--- src/rtl/rr_grant_arbiter.sv ---
// Round-robin arbiter with hold-until-release grants and an optional
// hold timeout that forces a handover to the next waiting requester.
module rr_grant_arbiter #(
  parameter int N_REQ    = 8,
  parameter int MAX_HOLD = 16
) (
  input  logic                     clk,
  input  logic                     reset,
  input  logic [N_REQ-1:0]         req,
  output logic [N_REQ-1:0]         grant,
  output logic [$clog2(N_REQ)-1:0] grant_id,
  output logic                     grant_valid,
  output logic                     preempt
);

  localparam int IW = $clog2(N_REQ);
  localparam int HW = (MAX_HOLD > 0) ? $clog2(MAX_HOLD + 1) : 1;
  localparam logic [HW-1:0] HOLD_LAST =
    (MAX_HOLD > 0) ? HW'(MAX_HOLD - 1) : '0;

  typedef enum logic {IDLE, GRANT} state_e;

  state_e          state_q, state_d;
  logic [N_REQ-1:0] grant_q, grant_d;
  logic [IW-1:0]   grant_id_q, grant_id_d;
  logic            grant_valid_q, grant_valid_d;
  logic            preempt_q, preempt_d;
  logic [HW-1:0]   hold_cnt_q, hold_cnt_d;
  logic [IW-1:0]   last_id_q, last_id_d;

  logic [IW-1:0]   cand;
  logic [IW-1:0]   win_all, win_ex;
  logic            any_all, any_ex;
  logic            timeout;

  // Scan last-1 downward with wrap; offset N_REQ lands back on last_id,
  // which is the holder while granted, so win_ex skips it.
  always_comb begin
    cand    = '0;
    win_all = '0;
    win_ex  = '0;
    any_all = 1'b0;
    any_ex  = 1'b0;
    for (int k = 1; k <= N_REQ; k++) begin
      cand = last_id_q - IW'(k);
      if (req[cand] && !any_all) begin
        any_all = 1'b1;
        win_all = cand;
      end
      if (k < N_REQ && req[cand] && !any_ex) begin
        any_ex = 1'b1;
        win_ex = cand;
      end
    end
  end

  assign timeout = (MAX_HOLD != 0) && (hold_cnt_q == HOLD_LAST);

  always_comb begin
    state_d       = state_q;
    grant_id_d    = grant_id_q;
    grant_valid_d = grant_valid_q;
    preempt_d     = 1'b0;
    hold_cnt_d    = hold_cnt_q;
    last_id_d     = last_id_q;
    unique case (state_q)
      IDLE: begin
        if (any_all) begin
          state_d       = GRANT;
          grant_id_d    = win_all;
          grant_valid_d = 1'b1;
          last_id_d     = win_all;
          hold_cnt_d    = '0;
        end
      end
      GRANT: begin
        if (!req[grant_id_q]) begin
          if (any_ex) begin
            grant_id_d = win_ex;
            last_id_d  = win_ex;
            hold_cnt_d = '0;
          end else begin
            state_d       = IDLE;
            grant_id_d    = '0;
            grant_valid_d = 1'b0;
            hold_cnt_d    = '0;
          end
        end else if (timeout) begin
          hold_cnt_d = '0;
          if (any_ex) begin
            grant_id_d = win_ex;
            last_id_d  = win_ex;
            preempt_d  = 1'b1;
          end
        end else if (hold_cnt_q != '1) begin
          hold_cnt_d = hold_cnt_q + 1'b1;
        end
      end
      default: state_d = IDLE;
    endcase
    grant_d = N_REQ'(grant_valid_d) << grant_id_d;
  end

  always_ff @(posedge clk or posedge reset) begin
    if (reset) begin
      state_q       <= IDLE;
      grant_q       <= '0;
      grant_id_q    <= '0;
      grant_valid_q <= 1'b0;
      preempt_q     <= 1'b0;
      hold_cnt_q    <= '0;
      last_id_q     <= '0;
    end else begin
      state_q       <= state_d;
      grant_q       <= grant_d;
      grant_id_q    <= grant_id_d;
      grant_valid_q <= grant_valid_d;
      preempt_q     <= preempt_d;
      hold_cnt_q    <= hold_cnt_d;
      last_id_q     <= last_id_d;
    end
  end

  assign grant       = grant_q;
  assign grant_id    = grant_id_q;
  assign grant_valid = grant_valid_q;
  assign preempt     = preempt_q;

endmodule

--- config.mk ---
export PLATFORM = asap7
export DESIGN_NAME = rr_grant_arbiter
export DESIGN_NICKNAME = d
export VERILOG_FILES = /design/src/rtl/rr_grant_arbiter.sv
export SDC_FILE = /design/constraint.sdc
export NUM_CORES = 1
export LEC_CHECK = 0
export BUFFER_PORTS_ARGS = -buffer_cell BUFx3_ASAP7_75t_R
export CELL_PAD_IN_SITES_DETAIL_PLACEMENT = 1
export CELL_PAD_IN_SITES_GLOBAL_PLACEMENT = 1
export CORE_ASPECT_RATIO = 0.5
export CORE_UTILIZATION = 36
export CORNER = TC
export DETAILED_ROUTE_END_ITERATION = 10
export PLACE_DENSITY = 0.7
export SYNTH_ARGS = -nofsm -noshare
export SYNTH_HDL_FRONTEND = slang
export SYNTH_SLANG_ARGS = --single-unit
--- constraint.sdc ---
# times in ps, capacitances in fF
create_clock -name clk -period 420 [get_ports clk]
set_clock_uncertainty 10 [all_clocks]
set_input_delay 42 -clock clk [delete_from_list [all_inputs] [get_ports clk]]
set_output_delay 42 -clock clk [all_outputs]
set_load 10 [all_outputs]
## After elaboration in Yosys (flattened, before gate mapping)

Index checks and enable logic that the tools add are counted.

| storage, ports and cells | value |
|---|---|
| output and inout port bits | 13 |
| memories kept | 0 |
| bits in read-only memories | 0 |
| input bits | 10 |
| logic and storage cells | 108 |
| latch bits | 0 |
| register bits after elaboration | 22 |
| bits in writable memories | 0 |

| operators by class | value |
|---|---|
| multiplexer cells | 61 |
| eq/ne operators | 5 |
| div/mod/pow operators | 0 |
| reduce and logical (&&, ||, !) cells | 16 |
| bitwise gates (word level) | 1 |
| add/subtract/negate cells | 8 |
| $lt $le $gt $ge | 9 |
| $mul | 0 |
| shift operators | 1 |

Operators with widths:

| operator | number |
|---|---|
| $mux 3 | 17 |
| $lt 3x4->1 const B | 9 |
| $bmux 1 s3 | 9 |
| $mux 1 | 26 |
| $mux 5 | 4 |
| $pmux 3 s2 | 2 |
| $sub 3x3->3 const B | 4 |
| $pmux 5 s2 | 1 |
| $shl 1x3->8 | 1 |
| $logic_and 1x1->1 | 7 |
| $logic_not 1->1 | 7 |
| $sub 3x2->3 const B | 2 |
| $add 5x1->5 const B | 1 |
| $eq 5x4->1 const B | 1 |
| $ne 5x5->1 const B | 1 |
| $ne 4x3->1 const B | 1 |
| $pmux 1 s2 | 2 |
| $reduce_and 2->1 | 2 |
| $ne 3x3->1 const B | 1 |
| $sub 3x1->3 const B | 1 |
| $ne 2x2->1 const B | 1 |
| $not 1->1 | 1 |

## Longest topological paths before layout

Gate-level depths: netlist (run 1).

| depth | value |
|---|---|
| word-level depth | 28 |
| gate-level depth with buffers | 13 |

## Least setup slack after synthesis (run 1)

Ideal clock, no wire load.

| path | value |
|---|---|
| path type | reg2reg |
| start point | reg last_id_q[0] |
| end point | reg grant_q[0] (netlist: grant[0]) |
| path buffers | 2 |
| cell stages (with the launch flop) | 12 |
| setup time | 22.9 ps |
| arrival | 394.1 ps |
| slack | -7.0 ps |
| data required time | 387.1 ps |
| clock period less this slack | 427.0 ps |
| cells stage by stage | DFFASRHQNx1 -> INVx1 -> BUFx3 -> OA211x2 -> OR3x2 -> AND4x2 -> AND4x2 -> BUFx12f -> NOR2x2 -> OR4x1 -> AO21x2 -> NOR3x1 |

| on the way | value |
|---|---|
| word-level cells in the longest chain between the ends | 28 |
| elaborated cells on any way between the ends | 64 |

Ends and longest elaborated chain:

| what | line | text |
|---|---|---|
| start, declared | 29 | `logic [IW-1:0] last_id_q, last_id_d;` |
| start signal, assigned | 120 | `last_id_q <= last_id_d;` |
| $sub 3x1->3 | 45 | `cand = last_id_q - IW'(k);` |
| $bmux 1 s3 | 46, 50 |  |
| $mux 1 (not written as such) | 46, 50 |  |
| $mux 1 | 46, 50 |  |
| $logic_not 1->1 | 46, 50 |  |
| $logic_and 1x1->1 | 46, 50 |  |
| $mux 1 | 46, 50 |  |
| $logic_not 1->1 | 46, 50 |  |
| [13 not listed] | - |  |
| $mux 1 | 46, 50 |  |
| $logic_not 1->1 | - |  |
| $logic_and 1x1->1 | 46 | `if (req[cand] && !any_all) begin` |
| $mux 1 or $mux 3 (tied branches) | 46 |  |
| $mux 1 or $mux 3 (tied branches) | 68 | `if (any_all) begin` |
| $pmux 1 s2 or $pmux 3 s2 (tied branches) | 66 | `unique case (state_q)` |
| $shl 1x3->8 (*) | 101 | `grant_d = N_REQ'(grant_valid_d) << grant_id_d;` |
| named net grant_d[0] | 24 | `logic [N_REQ-1:0] grant_q, grant_d;` |
| end signal, assigned | 115 | `grant_q <= grant_d;` |
| end, declared | 24 |  |

Mark *: on every way through the listed nets, which the timed path passes. The rest lies on a longest branch. The select of a mux whose other input is x is not followed.
A chain may end at the register's enable or synchronous reset.

## Final worst setup path (run 1)

| path | value |
|---|---|
| start point | reg last_id_q[1] |
| end point | reg grant_q[7] (netlist: grant[7]) |

| on the way | value |
|---|---|
| word-level cells in the longest chain between the ends | 28 |
| elaborated cells on any way between the ends | 64 |

Ends and longest elaborated chain:

| what | line | text |
|---|---|---|
| $sub 3x1->3 | 45 |  |
| $bmux 1 s3 | 46, 50 |  |
| $mux 1 (not written as such) | 46, 50 |  |
| $mux 1 | 46, 50 |  |
| $logic_not 1->1 | 46, 50 |  |
| $logic_and 1x1->1 | 46, 50 |  |
| $mux 1 | 46, 50 |  |
| $logic_not 1->1 | 46, 50 |  |
| [14 not listed] | - |  |
| $logic_not 1->1 | - |  |
| $logic_and 1x1->1 | 46 |  |
| $mux 3 or $mux 1 (tied branches) | 46 |  |
| $mux 3 | 68 |  |
| $pmux 3 s2 (*) | 66 |  |
| named net grant_id_d[2] | 25 | `logic [IW-1:0] grant_id_q, grant_id_d;` |
| $shl 1x3->8 (*) | 101 |  |
| named net grant_d[7] | 24 |  |

Marked as above.

==> run metrics, run 1 <==
Rows=24; WL/cell=around 2.1 um; Post-Syn Area=about 33 sq um; Seq/Total Area, Yosys=0.252; asr flop ratio synth=1.00; Worst Path Arrival=roughly 470 ps; startpoint types=flop; Final period util=1.06; worst path required time=449 ps; most frequent cells in the layout=BUFx3 (83), INVx1 (31), OA211x2 (22), DFFASRHQNx1 (22), TIEHIx1 (22); Reg-to-Reg Start=last_id_q[1]; DRC Markers=0; cells along the critical path=BUFx10, BUFx12f, NAND2x2, OA211x2, BUFx6f, OA33x2, OA31x2, OA33x2, OA21x2, AO32x1, AND2x4, INVx5, AND3x2; max-slew violation count=0; non-filler cells, final=a little over 400; worst-path maximum fanout=7; drt pass-1 iters=4; Max Cap Viol=0; Max stage delay cell, worst path=DFFASRHQNx1; Relative slew margins=0.419; total die area=between 100 and 150 sq um; Worst Tran Pin Value=~190 ps; Achievable Freq=roughly 2.2 GHz; class of the tightest hold or removal check=in2async; Reg clk slew, reported paths=roughly 25 ps; Worst R2R Path Depth=13; Critical Path End Type=flop; FF-to-FF setup slack=-25 ps; largest net degree at the start of global routing=23; Placed Cells=a little under 400; Remaining Overflow, GRT=0; worst setup path endpoint=grant[7]; Top FF cell, synth=DFFASRHQNx1; total CTS buffers=3; RSZ-0062 raised after global routing=true; final net count=approximately 380; critical path's largest stage delay=between 60 and 70 ps; gr usage total=0.0763; Mapped Cells=256; core area=87.5 sq um; hpwl dp=roughly 680 um; count of different cell masters after synthesis=47; share of layout cells above drive strength 1=0.518; Synth warnings=1; most used cell, CP=OA33x2; die span in y=between 8 and 9 um; Critical path origin=last_id_q[1]; CTS max path bufs=2; Clock Sink Count=22; Iter 0 DRT Violations=63; synthesized flop and latch total=22; Total Wirelength=~860 um; violated checks=negative setup slack; vias in the first global route=approximately 2800; min Tclk post-route=about 440 ps; GPL Wtd Cong=between 0.5 and 0.6; Setup WS post-layout=-25.0 ps; IO Count=23; commonest non-fill, non-tap cell in the layout=BUFx3; TritonCTS clock tree=done; die width=~16 um; final hold viol count=0; Clock Tree Root=BUFx4; status=finished with violations; Initial Util=0.378; first-pass GRT wire length=approximately 1.4 mm; Final TNS setup=-188 ps; mean area per synthesized cell=0.129 sq um; DR vias=slightly below 3000; Setup Crit Path Kind=reg2reg; pre-CTS setup slack=-23.5 ps; Synth-to-Final Area Change=33.4%; Setup Viol. Count Final=12; I/O Buffers=22; FILL cells=618; hold_buf cts=0; RR Endpoint=grant[7]; Worst-Skew Late Latency=53 ps; Vias/cell=~7; # H-tree levels=1; antenna cells=0; post-route ant nets=0; Layout Utilization=0.504
## worst min path at each step
stage                               end          start  cells after the start
final                          grant[6]          reset                      2
after global routing      hold_cnt_q[2]          reset                      2
after CTS                      grant[6]          reset                      2
after detailed placement  hold_cnt_q[4]  hold_cnt_q[4]                      2
after global placement    hold_cnt_q[4]  hold_cnt_q[4]                      2
after floorplan                grant[0]          reset                      1
## cells in the mapped netlist, types with 2 or more instances
library cell	number	area (sq um)
INVx1	32	1.40
DFFASRHQNx1	22	8.34
OA211x2	22	2.57
OR3x1	16	1.40
NAND2x1	14	1.22
NOR3x1	14	2.25
AND2x2	13	1.14
AO21x1	12	1.05
NOR2x1	8	0.700
XNOR2x2	7	1.12
AND4x1	6	0.612
AND3x1	5	0.437
AO32x1	5	0.583
OA21x2	5	0.510
OAI21x1	5	0.583
OR3x2	5	0.510
AO221x1	4	0.583
BUFx3	4	0.350
NAND2x2	4	0.583
OR2x2	4	0.350
AND3x2	3	0.306
AND4x2	3	0.350
AND5x1	3	0.350
BUFx12f	3	0.787
BUFx2	3	0.219
OA33x2	3	0.437
OAI22x1	3	0.437
OR4x1	3	0.306
AO211x2	2	0.467
AOI211x1	2	0.350
AOI21x1	2	0.233
INVx2	2	0.117
INVx5	2	0.204
NAND3x1	2	0.321
## metal layers
layer	GRT usage	vias up	wire length (um)
M1	-	1136	-
M2	0.170	1658	350
M3	0.169	120	449
M4	0.00862	21	43
M5	0.0171	0	21
M6	0	0	0
M7	0	-	0
## final cells by class
class                           count  area [sq um]  area share
Timing Repair Buffer               97          9.42       0.214
Sequential cell                    22          8.34       0.189
Tap cell                           48          1.40      0.0318
Clock buffer                        4         0.481      0.0109
Inverter                           36          1.74      0.0394
Tie cell                           22         0.962      0.0218
Multi-Input combinational cell    186          21.7       0.493
## registers in the layout, indices dropped and copies added, names as in the netlist
signal and flops:
hold_cnt_q 5, preempt 1, grant_id 3, state_q 1, last_id_q 3, grant_valid 1
grant 8
## repair_timing
action                     CTS  global route
pin swaps                   12            13
setup endpoints to repair    9            16
gates resized for setup     15             5
gates cloned                 2             0
setup buffers               12             4
## kinds of logic (layout without fill, tap and decap cells)
| kind of cell | Yosys count | count (layout) | synth area share |
|---|---|---|---|
| AO/OA/AOI/OAI | 72 | 72 | 0.270 |
| XOR/XNOR | 8 | 8 | 0.0388 |
| buffers and inverters | 48 | 137 | 0.101 |
| flip-flops | 22 | 22 | 0.252 |
| other | 1 | 22 | 0.00132 |
| AND/OR/NAND/NOR | 105 | 106 | 0.337 |
## worst max-delay path: cells and delay by family, from the launching register on
family / cells / cell delay, ps
flip-flops: 1 / 67
AND/OR/NAND/NOR: 3 / 64
buffers and inverters: 4 / 81
AO/OA/AOI/OAI: 6 / 204
## metrics by stage
| step | area (sq um) | hold WS (ps) |
|---|---|---|
| 2_1_floorplan | 33.9 | 54.4 |
| 3_3_place_gp | 41.0 | 64.3 |
| 3_5_place_dp | 41.0 | 65.1 |
| 4_1_cts | 43.6 | 22.4 |
| 5_1_grt | 44.1 | 24.6 |
| 6_report | 44.1 | 20.0 |
Power of run 1 is left out: the tool's default activity adds up to more than one toggle a clock period on the data nets, which glitch-free logic cannot reach.
==> inputs of run 2 (changes only) <==
Settings changed: CTS_BUF_LIST from default to BUFx4_ASAP7_75t_R.
==> run 2 against run 1 <==
Compared with the run above: the run still ends with negative setup slack unresolved; utilization down 0.85 points; first-iteration DRC count is 76% higher; final area shrank 1.7%; wire length down 3.1%; fmax is 1.6% higher; worst hold slack worse by 0.64 ps; final cell count fell by 0.96%; setup slack improved by 7.1 ps; non-clock buffer count is 4 lower; critical endpoint unchanged; largest cell class unchanged.
==> run metrics, run 2 (synthesis results as in run 1) <==
M4 usage=0.00919 (+0.000574); Worst-Skew Late Latency=54 ps (about the same); Setup Crit Path Kind=reg2reg; GPL Wtd Cong=0.561 (unchanged); worst path required time=450 ps (about the same); DR vias=2875 (-2.0%); vias in the first global route=2750 (-0.47%); Max stage delay cell, worst path=DFFASRHQNx1; share of layout cells above drive strength 1=0.510 (-0.00807); Worst R2R Path Depth=12 (-1); Clock Tree Root=BUFx4; final net count=374 (-1.1%); hpwl dp=675 um (unchanged); M3 Usage GRT=0.159 (-0.0103); Vias/cell=7.00 (-1.1%); most frequent cells in the layout=BUFx3 (82), INVx1 (32), OA211x2 (22), DFFASRHQNx1 (22), TIEHIx1 (22); die span in y=8.77 um (unchanged); FILL cells=612 (-0.97%); critical path's largest stage delay=76 ps (+9 ps); Rows=24 (unchanged); Most Crowded Layer GR=M2; TritonCTS clock tree=done; non-filler cells, final=411 (-0.96%); IO Count=23 (unchanged); Setup WS post-layout=-17.9 ps (+7.11 ps); Worst Tran Pin Value=186 ps (-0.453 ps); I/O Buffers=22 (unchanged); worst-path maximum fanout=7 (unchanged); drt pass-1 iters=4 (unchanged); Initial Util=0.378 (unchanged); WHS=19.3 ps (-0.642 ps); class of the tightest hold or removal check=in2async; Placed Cells=393 (unchanged); Reg clk slew, reported paths=25 ps (about the same); Synth-to-Final Area Change=31.1%; FF-to-FF setup slack=-18 ps (+7 ps); total die area=136 sq um (unchanged); WL/cell=2.04 um (-2.2%); Reg-to-Reg Start=last_id_q[1]; Critical Path End Type=flop; first-pass GRT wire length=1.31 mm (-3.4%); Total Wirelength=837 um (-3.1%); antenna cells=0 (unchanged); max reg flops=8 (unchanged); status=finished with violations; RR Endpoint=grant[7]; Iter 0 DRT Violations=111 (+76%); Max Cap Viol=0 (unchanged); gr usage total=0.0735 (-0.00274); total CTS buffers=3 (unchanged); Worst Path Arrival=468 ps (-7 ps); GR Util M2=0.167 (-0.00313); cells along the critical path=BUFx10, BUFx6f, OA211x2, BUFx6f, OA33x2, OA31x2, OA33x2, OA21x2, AO32x1, AND2x4, INVx5, AND3x2; RSZ-0062 raised after global routing=true; DRC Markers=0 (unchanged); post-route ant nets=0 (unchanged); cell family with most CP delay=compound AO/OA/AOI/OAI gates; Setup Viol. Count Final=11 (-1); Layout Utilization=0.495 (-0.00850); Remaining Overflow, GRT=0 (unchanged); Achievable Freq=2.28 GHz (+1.6%); area of the multi-input gates=21.8 sq um (+0.20%); Final period util=1.04 (-0.0169); commonest non-fill, non-tap cell in the layout=BUFx3; Clock Sink Count=22 (unchanged); register area=8.34 sq um (unchanged); core area=87.5 sq um (unchanged); max-slew violation count=0 (unchanged); final hold viol count=0 (unchanged); Relative slew margins=0.420 (+0.00142); largest net degree at the start of global routing=23 (unchanged); startpoint types=flop; # H-tree levels=1 (unchanged); die width=15.5 um (unchanged); CTS max path bufs=2 (unchanged); Final TNS setup=-118 ps (+69.8 ps); violated checks=negative setup slack; crit path buf inv count=4 (unchanged); min Tclk post-route=438 ps (-7.11 ps)
[run 2: repair_timing]
| action | CTS | global route |
|---|---|---|
| pin swaps | 8 | 16 |
| setup endpoints to repair | 9 | 13 |
| gates resized for setup | 10 | 5 |
| setup buffers | 7 | 4 |
| hold buffers | 0 | 0 |
| gates cloned | 3 | 0 |
[run 2: worst max-delay path by stage]
stage / from / endpoint / slack, ps / cells after the start
final: last_id_q[1] / grant[7] / -18 / 12
after CTS: last_id_q[1] / grant[7] / -17 / 12
after global placement: last_id_q[1] / grant[6] / -16 / 12
after floorplan: last_id_q[0] / grant[0] / -2 / 11
after global routing: last_id_q[1] / grant[7] / -25 / 12
after detailed placement: last_id_q[1] / grant[1] / -24 / 11
[run 2: metrics by stage]
step                      cell area, sq um  worst slack, ps
after floorplan                       33.9            -2.17
after global placement                41.0            -15.8
after detailed placement              41.0            -23.5
after CTS                             42.7            -17.2
after global routing                  43.3            -25.1
final                                 43.3            -17.9
[run 2: worst reg2reg max path: cells and delay by family, from the launching register on]
kind                   cells  stage delay [ps]
buffers and inverters      4               91
flip-flops                 1               76
AO/OA/AOI/OAI              6              196
AND/OR/NAND/NOR            2               52
[run 2: cell type report]
class	count	area share
well taps	48	0.0323
repair buffers	93	0.202
inverters	36	0.0397
clock inverters	1	0.00135
tie cells	22	0.0222
flip-flops and latches	22	0.193
multi-input cells	186	0.503
clock buffers	3	0.00707
[run 2: metal layers]
layer / share of wire / wire length, um
M5: 0.022 / 18
M6: 0 / 0
M7: 0 / 0
M2: 0.40 / 336
M4: 0.065 / 54
M3: 0.51 / 427
Power of run 2 is left out for the same reason.
==> inputs of run 3 (changes only) <==
Settings changed: REMOVE_ABC_BUFFERS from default to 1.
==> run 3 against run 2 <==
Compared with the run above: the run still ends with negative setup slack unresolved; fmax decreased by 1.4%; setup slack worse by 6.3 ps; final cell count fell by 1.7%; die area unchanged; critical path depth unchanged; sequential share of layout area rose by 0.38 points; final area down 1.9%; first-iteration DRC count decreased by 14%; clock-buffer cell count unchanged; utilization down 0.95 points; sequential cell count unchanged.
==> run metrics, run 3 (synthesis results as in run 1) <==
FILL cells=611 (-0.16%); Iter 0 DRT Violations=95 (-14%); final net count=368 (-1.6%); Final period util=1.06 (+0.0151); max reg flops=8 (unchanged); Worst Path Arrival=471 ps (+3 ps); Total Wirelength=826 um (-1.3%); max-slew violation count=0 (unchanged); Worst-Skew Late Latency=52 ps (-2 ps); Achievable Freq=2.25 GHz (-1.4%); DR vias=2786 (-3.1%); largest net degree at the start of global routing=23 (unchanged); IO Count=23 (unchanged); I/O Buffers=22 (unchanged); drt pass-1 iters=4 (unchanged); Rows=24 (unchanged); Worst Tran Pin Value=182 ps (-3.65 ps); Critical Path End Type=flop; GPL Wtd Cong=0.555 (-1.2%); Remaining Overflow, GRT=0 (unchanged); Clock Sink Count=22 (unchanged); commonest non-fill, non-tap cell in the layout=BUFx3; startpoint types=flop; status=finished with violations; Vias/cell=6.90 (-1.4%); DRC Markers=0 (unchanged); hold_buf cts=0 (unchanged); non-filler cells, final=404 (-1.7%); Reg clk slew, reported paths=23 ps (-3 ps); RSZ-0062 raised after global routing=true; hpwl dp=672 um (-0.52%); core area=87.5 sq um (unchanged); share of layout cells above drive strength 1=0.492 (-0.0181); antenna cells=0 (unchanged); vias in the first global route=2697 (-1.9%); first-pass GRT wire length=1.33 mm (+1.4%); # H-tree levels=1 (unchanged); Setup WS post-layout=-24.2 ps (-6.33 ps); class of the tightest hold or removal check=in2async; Clock Tree Root=BUFx4; total CTS buffers=3 (unchanged); Placed Cells=392 (-0.25%); most frequent cells in the layout=BUFx3 (78), INVx1 (32), OA211x2 (22), DFFASRHQNx1 (22), TIEHIx1 (22); Synth-to-Final Area Change=28.6%; TritonCTS clock tree=done; min Tclk post-route=444 ps (+6.33 ps); die span in y=8.77 um (unchanged); worst path required time=447 ps (-3 ps); Max Cap Viol=0 (unchanged); Relative slew margins=0.432 (+0.0114); CTS max path bufs=2 (unchanged); Initial Util=0.378 (unchanged); die width=15.5 um (unchanged); total die area=136 sq um (unchanged); WL/cell=2.04 um (+0.40%); violated checks=negative setup slack; post-route ant nets=0 (unchanged); worst-path maximum fanout=8 (+1); Setup Viol. Count Final=12 (+1); gr usage total=0.0739 (+0.000414); final hold viol count=0 (unchanged); Setup Crit Path Kind=reg2reg
==> run 3: cell count changes in the layout (fill, tap and decap cells not counted), sizes merged <==
cell / previous run / this run
INV: 37 / 36
AND4: 10 / 9
BUF: 96 / 91
==> run 3: timing repair <==
action	4_1_cts	5_1_grt
gates cloned	2	0
pin swaps	20	7
setup buffers	6	1
setup endpoints to repair	13	13
resized for setup	9	0
==> run 3: cell type report <==
type	instances	area (sq um)	area share
tap	48	1.40	0.0329
tie	22	0.962	0.0226
timing repair buffer	88	8.40	0.198
sequential	22	8.34	0.196
clock buffer	3	0.306	0.00721
inverter	36	1.72	0.0405
multi-input combinational	185	21.4	0.503
==> run 3: final timing paths <==
path	slack [ps]	to	depth (start not counted)	from
setup / recovery	-24	grant[1]	12	last_id_q[1]
hold / removal	20	grant[2]	2	reset
setup reg to reg	-24	grant[1]	12	last_id_q[1]
hold reg to reg	65	hold_cnt_q[4]	2	hold_cnt_q[4]
max in group asynchronous	350	grant_id[1]	2	reset
min in group clk	65	hold_cnt_q[4]	2	hold_cnt_q[4]
==> run 3: metal layers <==
| layer | routed length (um) | GRT usage | vias to the layer above |
|---|---|---|---|
| M7 | 0 | 0 | - |
| M6 | 0 | 0 | 0 |
| M5 | 12 | 0.0127 | 0 |
| M4 | 37 | 0.00546 | 11 |
| M3 | 426 | 0.163 | 102 |
| M2 | 349 | 0.171 | 1561 |
| M1 | - | - | 1112 |
==> run 3: critical path: stages (launching register included) <==
cell	delay, ps
DFFASRHQNx1	76
BUFx6f	32
BUFx12f	21
NAND2x2	11
OA211x2	32
OR3x1	23
AND4x2	38
AND4x2	55
BUFx3	27
NAND3x1	10
AO32x1	43
BUFx3	31
NOR3x1	14
==> run 3: stage by stage <==
step | setup slack (ps) | TNS (ps) | hold slack (ps) | utilization | instance area [sq um]
after global routing | -32.0 | -296 | 24.8 | 0.486 | 42.5
after CTS | -21.9 | -169 | 22.0 | 0.485 | 42.4
after global placement | -21.8 | -171 | 62.4 | 0.469 | 41.0
after detailed placement | -30.7 | -229 | 65.3 | 0.469 | 41.0
after floorplan | -116 | -1634 | 54.4 | - | 32.4
final | -24.2 | -208 | 19.8 | 0.486 | 42.5
Power of run 3 is left out for the same reason.
